### src/rtl/arb_pkg.sv
`default_nettype none
// ============================================================================
//  Module      : arb_pkg
//  Description : Shared state encodings and defaults for decoder_rr_arbiter.
//  Revision    : 1.0 - initial release
// ============================================================================
package arb_pkg;

    // Arbiter FSM states
    typedef enum logic {
        IDLE  = 1'b0,
        GRANT = 1'b1
    } arb_state_t;

    // Default maximum number of consecutive cycles a grant may be held
    localparam int unsigned c_MAX_HOLD_DEFAULT = 8;

endpackage : arb_pkg
`default_nettype wire

### src/rtl/decoder_2to4_rtl.sv
`default_nettype none
// ============================================================================
//  Module      : decoder_2to4_rtl
//  Description : 2-to-4 one-hot decoder; {a,b} selects the asserted output bit.
//  Revision    : 1.0 - initial release
// ============================================================================
module decoder_2to4_rtl (
    input  logic       a,
    input  logic       b,
    output logic [3:0] y
);

    // One-hot decode of the 2-bit index {a,b}
    always_comb begin
        y           = 4'b0000;
        y[{a, b}]   = 1'b1;
    end

endmodule : decoder_2to4_rtl
`default_nettype wire

### src/rtl/decoder_rr_arbiter.sv
`default_nettype none
// ============================================================================
//  Module      : decoder_rr_arbiter
//  Description : 4-requester round-robin arbiter with done-based release,
//                hold-time limit (forced release with timeout pulse) and a
//                mandatory idle cycle between grants.
//  Revision    : 1.0 - initial release
// ============================================================================
module decoder_rr_arbiter
    import arb_pkg::*;
#(
    parameter int unsigned MAX_HOLD = c_MAX_HOLD_DEFAULT
) (
    input  logic       clk,
    input  logic       rst,
    input  logic [3:0] req,
    input  logic       done,
    output logic [3:0] gnt,
    output logic [1:0] gnt_id,
    output logic       busy,
    output logic       timeout
);

    // Last counter value allowed in GRANT; reaching it forces a release
    localparam logic [7:0] c_HOLD_LAST = 8'(MAX_HOLD - 1);

    arb_state_t  r_state;
    logic [1:0]  r_gnt_id;
    logic [1:0]  r_last_id;
    logic [7:0]  r_hold_cnt;
    logic        r_timeout;

    logic [1:0]  w_pick_id;
    logic        w_pick_valid;
    logic        w_req_own;
    logic        w_hit_max;
    logic        w_exit;
    logic [3:0]  w_dec;

    // Circular priority search starting just after the most recent owner.
    // Iterating from lowest to highest priority lets the highest one win.
    always_comb begin
        logic [1:0] w_idx;
        w_idx        = 2'd0;
        w_pick_id    = r_last_id;
        w_pick_valid = 1'b0;
        for (int k = 4; k >= 1; k--) begin
            w_idx = r_last_id + 2'(k);
            if (req[w_idx]) begin
                w_pick_id    = w_idx;
                w_pick_valid = 1'b1;
            end
        end
    end

    assign w_req_own = req[r_gnt_id];
    assign w_hit_max = (r_hold_cnt == c_HOLD_LAST);
    assign w_exit    = done | ~w_req_own | w_hit_max;

    // Arbitration FSM, owner tracking, hold counter and timeout pulse
    always_ff @(posedge clk or posedge rst) begin
        if (rst) begin
            r_state    <= IDLE;
            r_gnt_id   <= 2'd0;
            r_last_id  <= 2'd3;
            r_hold_cnt <= 8'd0;
            r_timeout  <= 1'b0;
        end else begin
            r_timeout <= 1'b0;
            case (r_state)
                IDLE: begin
                    if (w_pick_valid) begin
                        r_state    <= GRANT;
                        r_gnt_id   <= w_pick_id;
                        r_last_id  <= w_pick_id;
                        r_hold_cnt <= 8'd0;
                    end
                end
                GRANT: begin
                    if (w_exit) begin
                        r_state   <= IDLE;
                        // Only a pure hold-limit release counts as a timeout
                        r_timeout <= w_hit_max & ~done & w_req_own;
                    end else if (r_hold_cnt != c_HOLD_LAST) begin
                        r_hold_cnt <= r_hold_cnt + 8'd1;
                    end
                end
                default: begin
                    r_state <= IDLE;
                end
            endcase
        end
    end

    decoder_2to4_rtl u_dec (
        .a (r_gnt_id[1]),
        .b (r_gnt_id[0]),
        .y (w_dec)
    );

    assign busy    = (r_state == GRANT);
    assign gnt     = w_dec & {4{busy}};
    assign gnt_id  = r_gnt_id;
    assign timeout = r_timeout;

endmodule : decoder_rr_arbiter
`default_nettype wire

### config.mk
export PLATFORM = asap7
export DESIGN_NAME = decoder_rr_arbiter
export DESIGN_NICKNAME = d
export VERILOG_FILES = /design/src/rtl/arb_pkg.sv /design/src/rtl/decoder_2to4_rtl.sv /design/src/rtl/decoder_rr_arbiter.sv
export SDC_FILE = /design/constraint.sdc
export NUM_CORES = 1
export LEC_CHECK = 0
export BUFFER_PORTS_ARGS = -buffer_cell BUFx4_ASAP7_75t_R
export CORE_ASPECT_RATIO = 0.8
export CORE_MARGIN = 1
export CORE_UTILIZATION = 49
export CORNER = TC
export CTS_CLUSTER_DIAMETER = 8
export DETAILED_ROUTE_END_ITERATION = 10
export GPL_TIMING_DRIVEN = 0
export PLACE_DENSITY = 0.72
export SLEW_MARGIN = 20
export SYNTH_ARGS = -nofsm -noshare
export SYNTH_HDL_FRONTEND = slang
export SYNTH_SLANG_ARGS = --single-unit
### constraint.sdc
# times in ps, capacitances in fF
create_clock -name clk -period 380 [get_ports clk]
set_clock_uncertainty 10 [all_clocks]
set_input_delay 19 -clock clk [delete_from_list [all_inputs] [get_ports clk]]
set_output_delay 19 -clock clk [all_outputs]
set_load 2 [all_outputs]
; ---- Word-level counts from Yosys, hierarchy flattened
; Index checks and enable logic that the tools add are counted.
[word_totals]
word_cells = 59
ff_bits = 14
out_inout_bits = 8
[op_classes]
bitwise_logic = 8
n_lt_le_gt_ge = 6
n_addsub = 4
n_mux = 28
n_eq_ne = 5
n_reduce_logical = 3
[op_table]
columns = op, n
row1 = two-way mux 8 bit, 3
row2 = case mux 8 bit (2 select lines), 1
row3 = < comparator 2 x 3 -> 1 bit (second input constant), 5
row4 = two-way mux 1 bit, 14
row5 = binary-select mux 1 bit (select 2 bit), 5
row6 = adder 8 x 1 -> 8 bit (second input constant), 1
row7 = == test 8 x 3 -> 1 bit (second input constant), 1
row8 = inequality test 8 x 3 -> 1 bit (second input constant), 1
row9 = two-way mux 2 bit, 3
row10 = adder 2 bit (second input constant), 2
row11 = bitwise AND 4 bit, 1
row12 = inequality test 2 bit (second input constant), 2
row13 = inverter 1 bit, 3
row14 = AND reduction 3 bit, 1
row15 = adder 2 x 1 -> 2 bit (second input constant), 1
row16 = bitwise AND 1 bit, 2
row17 = demux 1 bit (select 2 bit), 1
row18 = >= comparator 2 x 1 -> 1 bit (second input constant), 1
row19 = inequality test 2 x 1 -> 1 bit (second input constant), 1
row20 = bitwise OR 1 bit, 2
row21 = case mux 1 bit (2 select lines), 1
row22 = AND reduction 2 bit, 1
row23 = logical AND 1 bit, 1

; ---- Longest topological paths before layout
; Gate-level depths: netlist of the first run.
[depth]
word_depth = 8
mapped_depth = 7

; ---- By module
; From an unflattened synthesis of the first run, not the netlist that was laid out.
[hier_totals]
cells_unflattened = 107
area_unflattened_um2 = 13.895
[by_module_without_submodules]
columns = module, cells_per_inst, n_inst, area_each_um2
row1 = decoder_rr_arbiter, 102, 1, 13.428
row2 = decoder_2to4_rtl, 5, 1, 0.467

; ---- Least setup slack after synthesis of the first run
; Ideal clock, no wire load.
[synth_path]
path_type = reg-to-reg
start = reg r_gnt_id[0], in the netlist gnt_id[0]
end = reg r_hold_cnt[1]
synth_period_minus_slack_ps = 269.4
setup_ps = 20.8
slack_ps = 110.6
t_arrival_ps = 238.6
path_stages_with_launch = 7
path_buffers = 1
cell_sequence = DFFASRHQNx1 -> AND2x2 -> AO21x1 -> AO32x1 -> BUFx6f -> AOI21x1 -> AO221x2
[synth_between]
elab_chain_len = 7
[synth_rtl]
columns = item, line
row1 = from (decl), decoder_rr_arbiter.sv:28  ; logic [1:0] r_gnt_id;
row2 = from (signal assigned), decoder_rr_arbiter.sv:74  ; r_gnt_id <= w_pick_id;
row3 = binary-select mux 1 bit (select 2 bit), decoder_rr_arbiter.sv:56  ; assign w_req_own = req[r_gnt_id];
row4 = two-way mux 1 bit (implied by the code), decoder_rr_arbiter.sv:56
row5 = inverter 1 bit, decoder_rr_arbiter.sv:58  ; assign w_exit = done | ~w_req_own | w_hit_max;
row6 = bitwise OR 1 bit (2 in series), decoder_rr_arbiter.sv:58
row7 = inequality test 2 bit (no line), n/a
row8 = AND reduction 3 bit (no line), n/a
row9 = to (signal assigned), decoder_rr_arbiter.sv:85  ; r_hold_cnt <= r_hold_cnt + 8'd1;
row10 = to (decl), decoder_rr_arbiter.sv:30  ; logic [7:0] r_hold_cnt;
; No other way between the ends. The select of a mux whose other input is x is not followed.
; A chain may end at the register's enable or synchronous reset.

; ---- Final worst setup path of the first run
; Same ends and word-level chain as after synthesis.

==> results of run 1 <==
[metrics by stage]
step / total power [mW] / cells / hold WS, ps
global placement: 0.198 / 171 / 48.6
floorplan: 0.170 / 123 / 17.7
global route: 0.238 / 176 / 16.9
detailed placement: 0.200 / 171 / 48.7
CTS: 0.231 / 176 / 15.0
finish: 0.229 / 176 / 13.8
[layout make-up]
type                       instances  area [µm²]
tap                               34       0.991
inverter                          21        1.08
buffer                             6       0.700
sequential                        14        5.31
tie                               14       0.612
clock buffer                       4       0.394
multi-input combinational         68        7.09
fill                             161        9.84
timing repair buffer              15        1.50
[cell usage after synthesis (2+ instances only)]
| cell type | count |
|---|---|
| AND2x2 | 6 |
| AND3x1 | 9 |
| AND4x1 | 5 |
| AND5x1 | 2 |
| AO21x1 | 8 |
| AO221x2 | 5 |
| AOI21x1 | 3 |
| BUFx2 | 4 |
| DFFASRHQNx1 | 14 |
| INVx1 | 19 |
| NAND2x1 | 3 |
| NOR2x1 | 7 |
| OA21x2 | 2 |
| OA22x2 | 2 |
| OAI21x1 | 2 |
| OR2x2 | 2 |
| OR3x1 | 5 |
[worst max-delay path, cell delays in order, from the launching register on]
cell and delay (ps):
DFFASRHQNx1 81, AND2x2 33, AO21x1 22, AO32x1 32
BUFx6f 22, AOI21x1 33, AO221x2 43
[registers in the layout (all words and copies together), names as in the netlist]
name / cells
gnt_id: 2
r_hold_cnt: 8
r_last_id: 2
timeout: 1
busy: 1
[worst max path at each step]
stage	start	to	slack (ps)	cells after the start
after floorplan	gnt_id[0]	r_hold_cnt[1]	111	6
after global placement	gnt_id[0]	r_hold_cnt[1]	93	6
after detailed placement	gnt_id[0]	r_hold_cnt[1]	89	6
after CTS	gnt_id[0]	r_hold_cnt[1]	86	6
after global routing	gnt_id[0]	r_hold_cnt[1]	76	6
final	gnt_id[0]	r_hold_cnt[1]	83	6
[logic make-up after synthesis]
group,share of synthesized area (%)
AOI/OAI and AO/OA,22.3
DFF,37.3
and+or+nand+nor,27.6
other,0.308
buffers and inverters,12.5
[layer usage]
layer | up-vias | share of wire [%]
M4 | 12 | 6.4
M7 | - | 0
M6 | 0 | 0
M2 | 582 | 40
M5 | 0 | 4.0
M1 | 430 | -
M3 | 59 | 48
[power breakdown]
group          switching (mW)  internal (mW)  total [mW]
Combinational          0.0646         0.0668       0.132
Clock                  0.0136         0.0169      0.0304
Sequential             0.0159         0.0515      0.0674
Total                  0.0941          0.135       0.229
==> summary.md, run 1 <==
- finished, final reports clean — status
- 26 ps — clock-pin slew reported for the worst setup and hold paths after clock tree synthesis
- 0 — Resized Gates After CTS
- no — setup repair after global routing missed its margin
- 395 ps — required time of the worst setup path
- 0.469 — last weighted congestion value of the routability-driven placer
- 1.90 mV — highest ir drop seen on vdd
- INVx1 — most common cell after layout, fill and taps aside
- 2.67% — M4 usage
- 2 — total iterations of the first detailed-routing run
- 10 — critical path fanouts, max
- 311 ps — CP Data Arrival Time
- 89.1 ps — Post-Place Setup Slack
- 0 — Final Hold Vio Count
- 32.4% — ratio of cells with drive above 1 in the final layout
- 1 — number of H-tree levels
- 13.5% — M2 layer usage reported by global route
- flop — kind of start point of the critical path
- 8.02 µm — horizontal die dimension
- 6.02% — aggregate global-route resource usage
- 78.0% — final period utilization
- M2 — Most Crowded Layer GR
- 121 ps — transition time of the tightest slew-check pin
- 42 ps — clock latency of the later-clocked register in the worst-skew pair
- 150 — Final nets
- 1.42 µm — routed wirelength normalized by instance count
- 6 — Worst R2R Path Depth
- 24.3% — area delta synth->final
- 414 µm — global-route wire length before repair
- 6.15 — via-per-instance ratio
- 11.4% — grt M3 use
- DFFASRHQNx1 — post-synth top area cell
- 0 — Diodes inserted
- 297 ps — final critical-path required period
- 15 — maximum number of pins on one net before global-route repair
- flop — kind of end point of the critical path
- 17.2 µm² — cell area after placement
- 0 — remaining routing DRC violations
- 1 — total of hold buffers inserted after clock tree synthesis
- 193 µm — Final HPWL DP
- 64.2% — final core occ
- gnt_id[0] — origin of the critical flop-to-flop path
- 29 — Yosys cell types
- 13 — first-iteration detailed-routing DRC count
- 14 — number of buffer cells added on primary ports
- 83.4 ps — final worst setup slack
- 17.7 µm² — post-route standard cell area excluding fillers
- 250 µm — total wire length
- 0 — Pins Over Slew Limit
- 51.7% — starting density of the core
- 54.7 µm² — floorplan die area
- DFFASRHQNx1 (37%), INVx1 (5.8%), AO221x2 (5.6%) — ranking of synthesized cells by area
- 3 — CTS Buf Count
- INVx1 (19), DFFASRHQNx1 (14), TIEHIx1 (14), BUFx4 (14), AND3x1 (9) — commonest non-fill, non-tap cells in the layout
- 0 — maximum capacitance violations
- DFFASRHQNx1 — dominant register cell in the synthesized netlist
- 0 — Congestion Overflow GR
- 62.0% — relative max-transition margin
- done — CTS tree
- 13.1 nW — reported leakage power
- 100 µm — M2 routed wirelength after detailed routing
- 121 µm — wire length on M3
- 0 ps — TNS Setup
- 15 — I/O pins
- reg -> reg — class of the most critical setup path
- in -> async — Min-Delay Path Class
- 14 — TritonCTS Sinks
- 14.2 µm² — netlist area before placement
- 6.82 µm — height of the chip
- 27.5 µm² — Floorplan Core Area
- 17 — placement row count
- BUFx2 — CTS Root Buffer Type
- 83 ps — internal reg-to-reg setup slack
- 100% — post-synthesis async set-or-reset flop share
- 0 — residual antenna-violating net count after detailed routing
- 13000 nW/µm² — power per cell area
- 0 — Final setup viols
- 14 — number of register bits inferred by synthesis
- 0 — number of setup buffers added after CTS
- 963 — via count of the first global-routing pass
- 110 — post-synthesis instance total
- 3370 MHz — maximum achievable frequency
- 0.129 µm² — Post-Synthesis Mean Instance Area
- r_hold_cnt[1] — R2R Path End
- 37.3% — Seq/Total Area, Yosys
- 37.3% — share of the synthesized area in the top cell type
- 1083 — via count of the routed design
- 16 µm — M4 routed WL
- 2 — number of buffers on the longest clock path
- 1 — total of warnings raised by yosys
No activity file was read; power rests on OpenSTA's default activity.
==> run 2: changes to the inputs <==
- clock period: 380 -> 300 ps (I/O delays scaled with it)
==> run 2 against run 1 <==
Net effect:
- utilization grew 0.74 points
- combinational power grew 31%
- register-to-register slack lost 65 ps
- hold slack lost 4.9 ps
- clock power grew 27%
- global-route usage is the same
- count of clock-buffer cells in the layout is the same
- critical path depth grew 1
- largest power group unchanged
==> summary.md, run 2 (synthesis results as in run 1) <==
- no — setup repair after global routing missed its margin
- BUFx2 — CTS Root Buffer Type
- INVx1 (19), DFFASRHQNx1 (14), TIEHIx1 (14), BUFx4 (14), AND3x1 (9) — commonest non-fill, non-tap cells in the layout
- 6.25 — via-per-instance ratio
- BUFx12f, INVx11, AND3x1, AO32x1, BUFx6f, AND5x1, AO221x2 — crit path cell chain
- 414 µm — global-route wire length before repair
- 0 — Final Hold Vio Count
- in -> async — Min-Delay Path Class
- 162 — fill cell instance count of the final layout
- 193 µm — Final HPWL DP
- 14 — TritonCTS Sinks
- 8 — number of flip-flops in the largest register
- 6.02% — aggregate global-route resource usage
- 17 — placement row count
- 3560 MHz — maximum achievable frequency
- finished, final reports clean — status
- 13.2 nW — reported leakage power
- 0 — Pins Over Slew Limit
- 16600 nW/µm² — power per cell area
- 3 — CTS Buf Count
- 15 — I/O pins
- 25.7% — area delta synth->final
- flop — kind of start point of the critical path
- 72 ps — delay of the slowest cell on the worst path
- 4 — total iterations of the first detailed-routing run
- 1113 — via count of the routed design
- 128 µm — wire length on M3
- flip-flops — kind of cell adding the most delay to the critical path
- 9.08 ps — Post-Place Setup Slack
- 1.45 µm — routed wirelength normalized by instance count
- 93.7% — final period utilization
- done — CTS tree
- 315 ps — required time of the worst setup path
- 2.43 mV — highest ir drop seen on vdd
- 62.4% — relative max-transition margin
- 8.02 µm — horizontal die dimension
- M5 — highest layer used for signal routing
- 0 — residual antenna-violating net count after detailed routing
- 0.469 — last weighted congestion value of the routability-driven placer
- reg -> reg — class of the most critical setup path
- 42 ps — clock latency of the later-clocked register in the worst-skew pair
- 12 — first-iteration detailed-routing DRC count
- flop — kind of end point of the critical path
- 27.5 µm² — Floorplan Core Area
- 0 — Final setup viols
- 3 — worst path buffer plus inverter count
- 54.7 µm² — floorplan die area
- 281 ps — final critical-path required period
- 963 — via count of the first global-routing pass
- 18.8 ps — final worst setup slack
- 11 — critical path fanouts, max
- 100 µm — M2 routed wirelength after detailed routing
- 0 — Congestion Overflow GR
- 296 ps — CP Data Arrival Time
- 0 — maximum capacitance violations
- 258 µm — total wire length
- 32.6% — ratio of cells with drive above 1 in the final layout
- 0 — Diodes inserted
- 26 ps — clock-pin slew reported for the worst setup and hold paths after clock tree synthesis
- 15 — maximum number of pins on one net before global-route repair
- 6.82 µm — height of the chip
- INVx1 — most common cell after layout, fill and taps aside
- 1 — number of H-tree levels
- DFFASRHQNx1 — Crit-path slowest cell
- 152 — Final nets
- r_hold_cnt — register with the highest flop count
- 65.0% — final core occ
- 51.7% — starting density of the core
- 120 ps — transition time of the tightest slew-check pin
- 18 µm — M4 routed WL
- 0 ps — TNS Setup
- 0 — remaining routing DRC violations
- 14 — number of buffer cells added on primary ports
- 2 — number of buffers on the longest clock path
[run 2: cell count changes in the layout (fill, tap and decap cells not counted), sizes merged]
cell,change
AOI21,+1
BUF,+1
[run 2: cell type report]
type                    count  area [µm²]  area share [%]
tie cells                  14       0.612            3.43
well taps                  34       0.991            5.55
inverters                  21        1.08            6.04
multi-input cells          69        7.20            40.3
flip-flops and latches     14        5.31            29.7
plain buffers               6       0.700            3.92
clock buffers               4       0.394            2.20
repair buffers             16        1.59            8.89
[run 2: final timing paths]
kind / start / to / slack [ps] / depth (start not counted)
max: busy / r_hold_cnt[2] / 19 / 7
min: rst / r_hold_cnt[7] / 9 / 3
max reg2reg: busy / r_hold_cnt[2] / 19 / 7
min reg2reg: r_last_id[1] / r_last_id[1] / 57 / 1
max in group asynchronous: rst / r_last_id[1] / 210 / 3
min in group clk: req[1] / gnt_id[0] / 17 / 4
[run 2: through the flow]
step	instance area, µm²	total power, mW	std cells	hold WS [ps]
2_1_floorplan	14.8	0.215	123	13.7
3_3_place_gp	17.2	0.251	171	44.6
3_5_place_dp	17.2	0.253	171	44.7
4_1_cts	17.7	0.292	176	11.0
5_1_grt	17.9	0.308	178	12.9
6_report	17.9	0.297	178	8.86
[run 2: what timing repair did]
item / 4_1_cts / 5_1_grt
setup buffers: 0 / 1
hold buffers: 1 / 0
hold endpoints to repair: 12 / 0
endpoints found under the setup margin: 0 / 2
resized for setup: 0 / 0
[run 2: layer usage]
layer | track usage (%) | vias up
M2 | 13.5 | 606
M3 | 11.4 | 59
M5 | 1.98 | 0
M6 | 0 | 0
M4 | 2.67 | 12
M1 | - | 436
M7 | 0 | -
[run 2: where the power goes]
part           switching [mW]  total, mW  internal [mW]  leakage [nW]
Combinational          0.0853      0.173         0.0879          10.6
Clock                  0.0174     0.0387         0.0214         0.443
Sequential             0.0198     0.0850         0.0652          2.17
[run 2: worst register-to-register path, stage by stage (launching register included)]
cell	delay, ps
DFFASRHQNx1	72
BUFx12f	29
INVx11	11
AND3x1	23
AO32x1	27
BUFx6f	23
AND5x1	44
AO221x2	23
==> run 3: changes to the inputs <==
- CORE_UTILIZATION: 49 -> 57
- PLACE_DENSITY: 0.72 -> 0.81
- clock period: 300 -> 263 ps (I/O delays scaled with it)
==> run 3 against run 2 <==
Net effect:
- the flow now finishes with violations (setup timing)
- count of clock-buffer cells in the layout is 1 lower
- flip-flop and latch count stayed put
- cell count fell by 0.56%
- hold slack better by 0.088 ps
- critical path depth shrank 1
- clock power fell by 23%
- largest power group unchanged
==> summary.md, run 3 (synthesis results as in run 1) <==
- finished with violations — status
- setup timing — violations in the final reports
- 33.8% — ratio of cells with drive above 1 in the final layout
- 49.0 µm² — floorplan die area
- 154 — Final nets
- 188 µm — Final HPWL DP
- 1077 — via count of the routed design
- 7.33 µm² — multi-input gate area in the final layout
- 28.9% — Seq pwr share
- 42 ps — clock latency of the later-clocked register in the worst-skew pair
- in -> async — Min-Delay Path Class
- 8.95 ps — Worst Hold Slack
- -37.1 ps — TNS Setup
- 6 — Final setup viols
- flop — kind of start point of the critical path
- 434 µm — global-route wire length before repair
- 41.7% — switching part of the total
- 137 µW — net switching power figure
- 6.66 mV — highest ir drop seen on vdd
- 177 — number of cells in the finished layout apart from fillers
- 14 — TritonCTS Sinks
- 75.3% — final core occ
- 6.08 — via-per-instance ratio
- 3670 MHz — maximum achievable frequency
- 29 — first-iteration detailed-routing DRC count
- 26.0% — area delta synth->final
- 15 — maximum number of pins on one net before global-route repair
- INVx1 — most common cell after layout, fill and taps aside
- 104% — final period utilization
- 15 — I/O pins
- 192 µW — internal power consumption
- reg -> reg — class of the most critical setup path
- 9.0% — clock group share of total power
- 0 — Diodes inserted
- 6.86% — aggregate global-route resource usage
- 2 — number of buffers on the longest clock path
- 286 ps — CP Data Arrival Time
- 16 — placement row count
- 59.7% — starting density of the core
- flop — kind of end point of the critical path
- -25.9 ps — Post-Place Setup Slack
- 1.38 µm — routed wirelength normalized by instance count
- 277 ps — required time of the worst setup path
- 169 — Placed Instances
- 0 — Congestion Overflow GR
- -9.49 ps — final worst setup slack
- 0.463 — last weighted congestion value of the routability-driven placer
- 23 ps — clock-pin slew reported for the worst setup and hold paths after clock tree synthesis
- yes — setup repair after global routing missed its margin
- 2 — total iterations of the first detailed-routing run
- 62.0% — combinational cell fraction of total power
- 13.3 nW — reported leakage power
- INVx1 (19), DFFASRHQNx1 (14), TIEHIx1 (14), BUFx4 (14), AND3x1 (9) — commonest non-fill, non-tap cells in the layout
- 11 — critical path fanouts, max
- 6.47 µm — height of the chip
- 18400 nW/µm² — power per cell area
- 121 ps — transition time of the tightest slew-check pin
- 14 — number of buffer cells added on primary ports
- 3 — CTS Buf Count
- 245 µm — total wire length
- 272 ps — final critical-path required period
- gnt_id[0] — critical path launch point
- 0 — maximum capacitance violations
- 329 µW — Pwr Total
- 0 — residual antenna-violating net count after detailed routing
- 17.1 µm² — cell area after placement
- r_hold_cnt — register with the highest flop count
- 143 — fill cell instance count of the final layout
- 1 — number of H-tree levels
- done — CTS tree
- 1012 — via count of the first global-routing pass
- 0 — Final Hold Vio Count
- 23.8 µm² — Floorplan Core Area
- 0 — Pins Over Slew Limit
- 8 — number of flip-flops in the largest register
- 7.58 µm — horizontal die dimension
- 5.31 µm² — storage element area
- 0 — remaining routing DRC violations
- 17.9 µm² — post-route standard cell area excluding fillers
- gnt_id[0] — origin of the critical flop-to-flop path
- BUFx2 — CTS Root Buffer Type
- 62.2% — relative max-transition margin
## run 3: what timing repair did
| action | CTS | global route |
|---|---|---|
| setup endpoints to repair | 8 | 8 |
| endpoints found under the hold margin | 12 | 0 |
| resized for setup | 2 | 0 |
| cloned | 1 | 0 |
| hold buffers | 1 | 0 |
| pin swaps | 0 | 1 |
| setup buffers | 3 | 0 |
## run 3: cell type report
class,count,area share (%)
inverters,21,6.02
well taps,32,5.21
tie cells,14,3.42
repair buffers,18,9.85
clock buffers,3,1.22
plain buffers,6,3.74
flip-flops and latches,14,29.6
multi-input cells,69,40.9
## run 3: final timing paths
| check | to | slack [ps] | cells after the start |
|---|---|---|---|
| max | r_hold_cnt[1] | -9 | 6 |
| min | r_hold_cnt[7] | 9 | 3 |
| max reg2reg | r_hold_cnt[1] | -9 | 6 |
| min reg2reg | r_last_id[1] | 57 | 1 |
| max in group asynchronous | r_last_id[0] | 173 | 3 |
| min in group clk | gnt_id[0] | 17 | 4 |
## run 3: power by group through the flow
stage,sequential (mW),combinational (mW),clock (mW)
floorplan,0.0962,0.149,0
global placement,0.0982,0.187,0
detailed placement,0.0987,0.189,0
CTS,0.0951,0.205,0.0305
global route,0.0969,0.213,0.0331
finish,0.0953,0.204,0.0298
## run 3: layer usage
layer / vias to the layer above / global-route usage (%) / share of wire (%) / routed length (µm)
M6: 0 / 0 / 0 / 0
M1: 438 / - / - / -
M2: 571 / 15.7 / 41 / 100
M3: 56 / 13.0 / 47 / 114
M5: 0 / 2.53 / 4.1 / 10
M7: - / 0 / 0 / 0
M4: 12 / 2.50 / 8.2 / 20
## run 3: worst max-delay path, stage by stage (launching register included)
cell,delay (ps)
DFFASRHQNx1,76
AND2x2,30
AO21x1,22
AO32x1,32
BUFx6f,23
AOI21x1,22
AO221x2,37
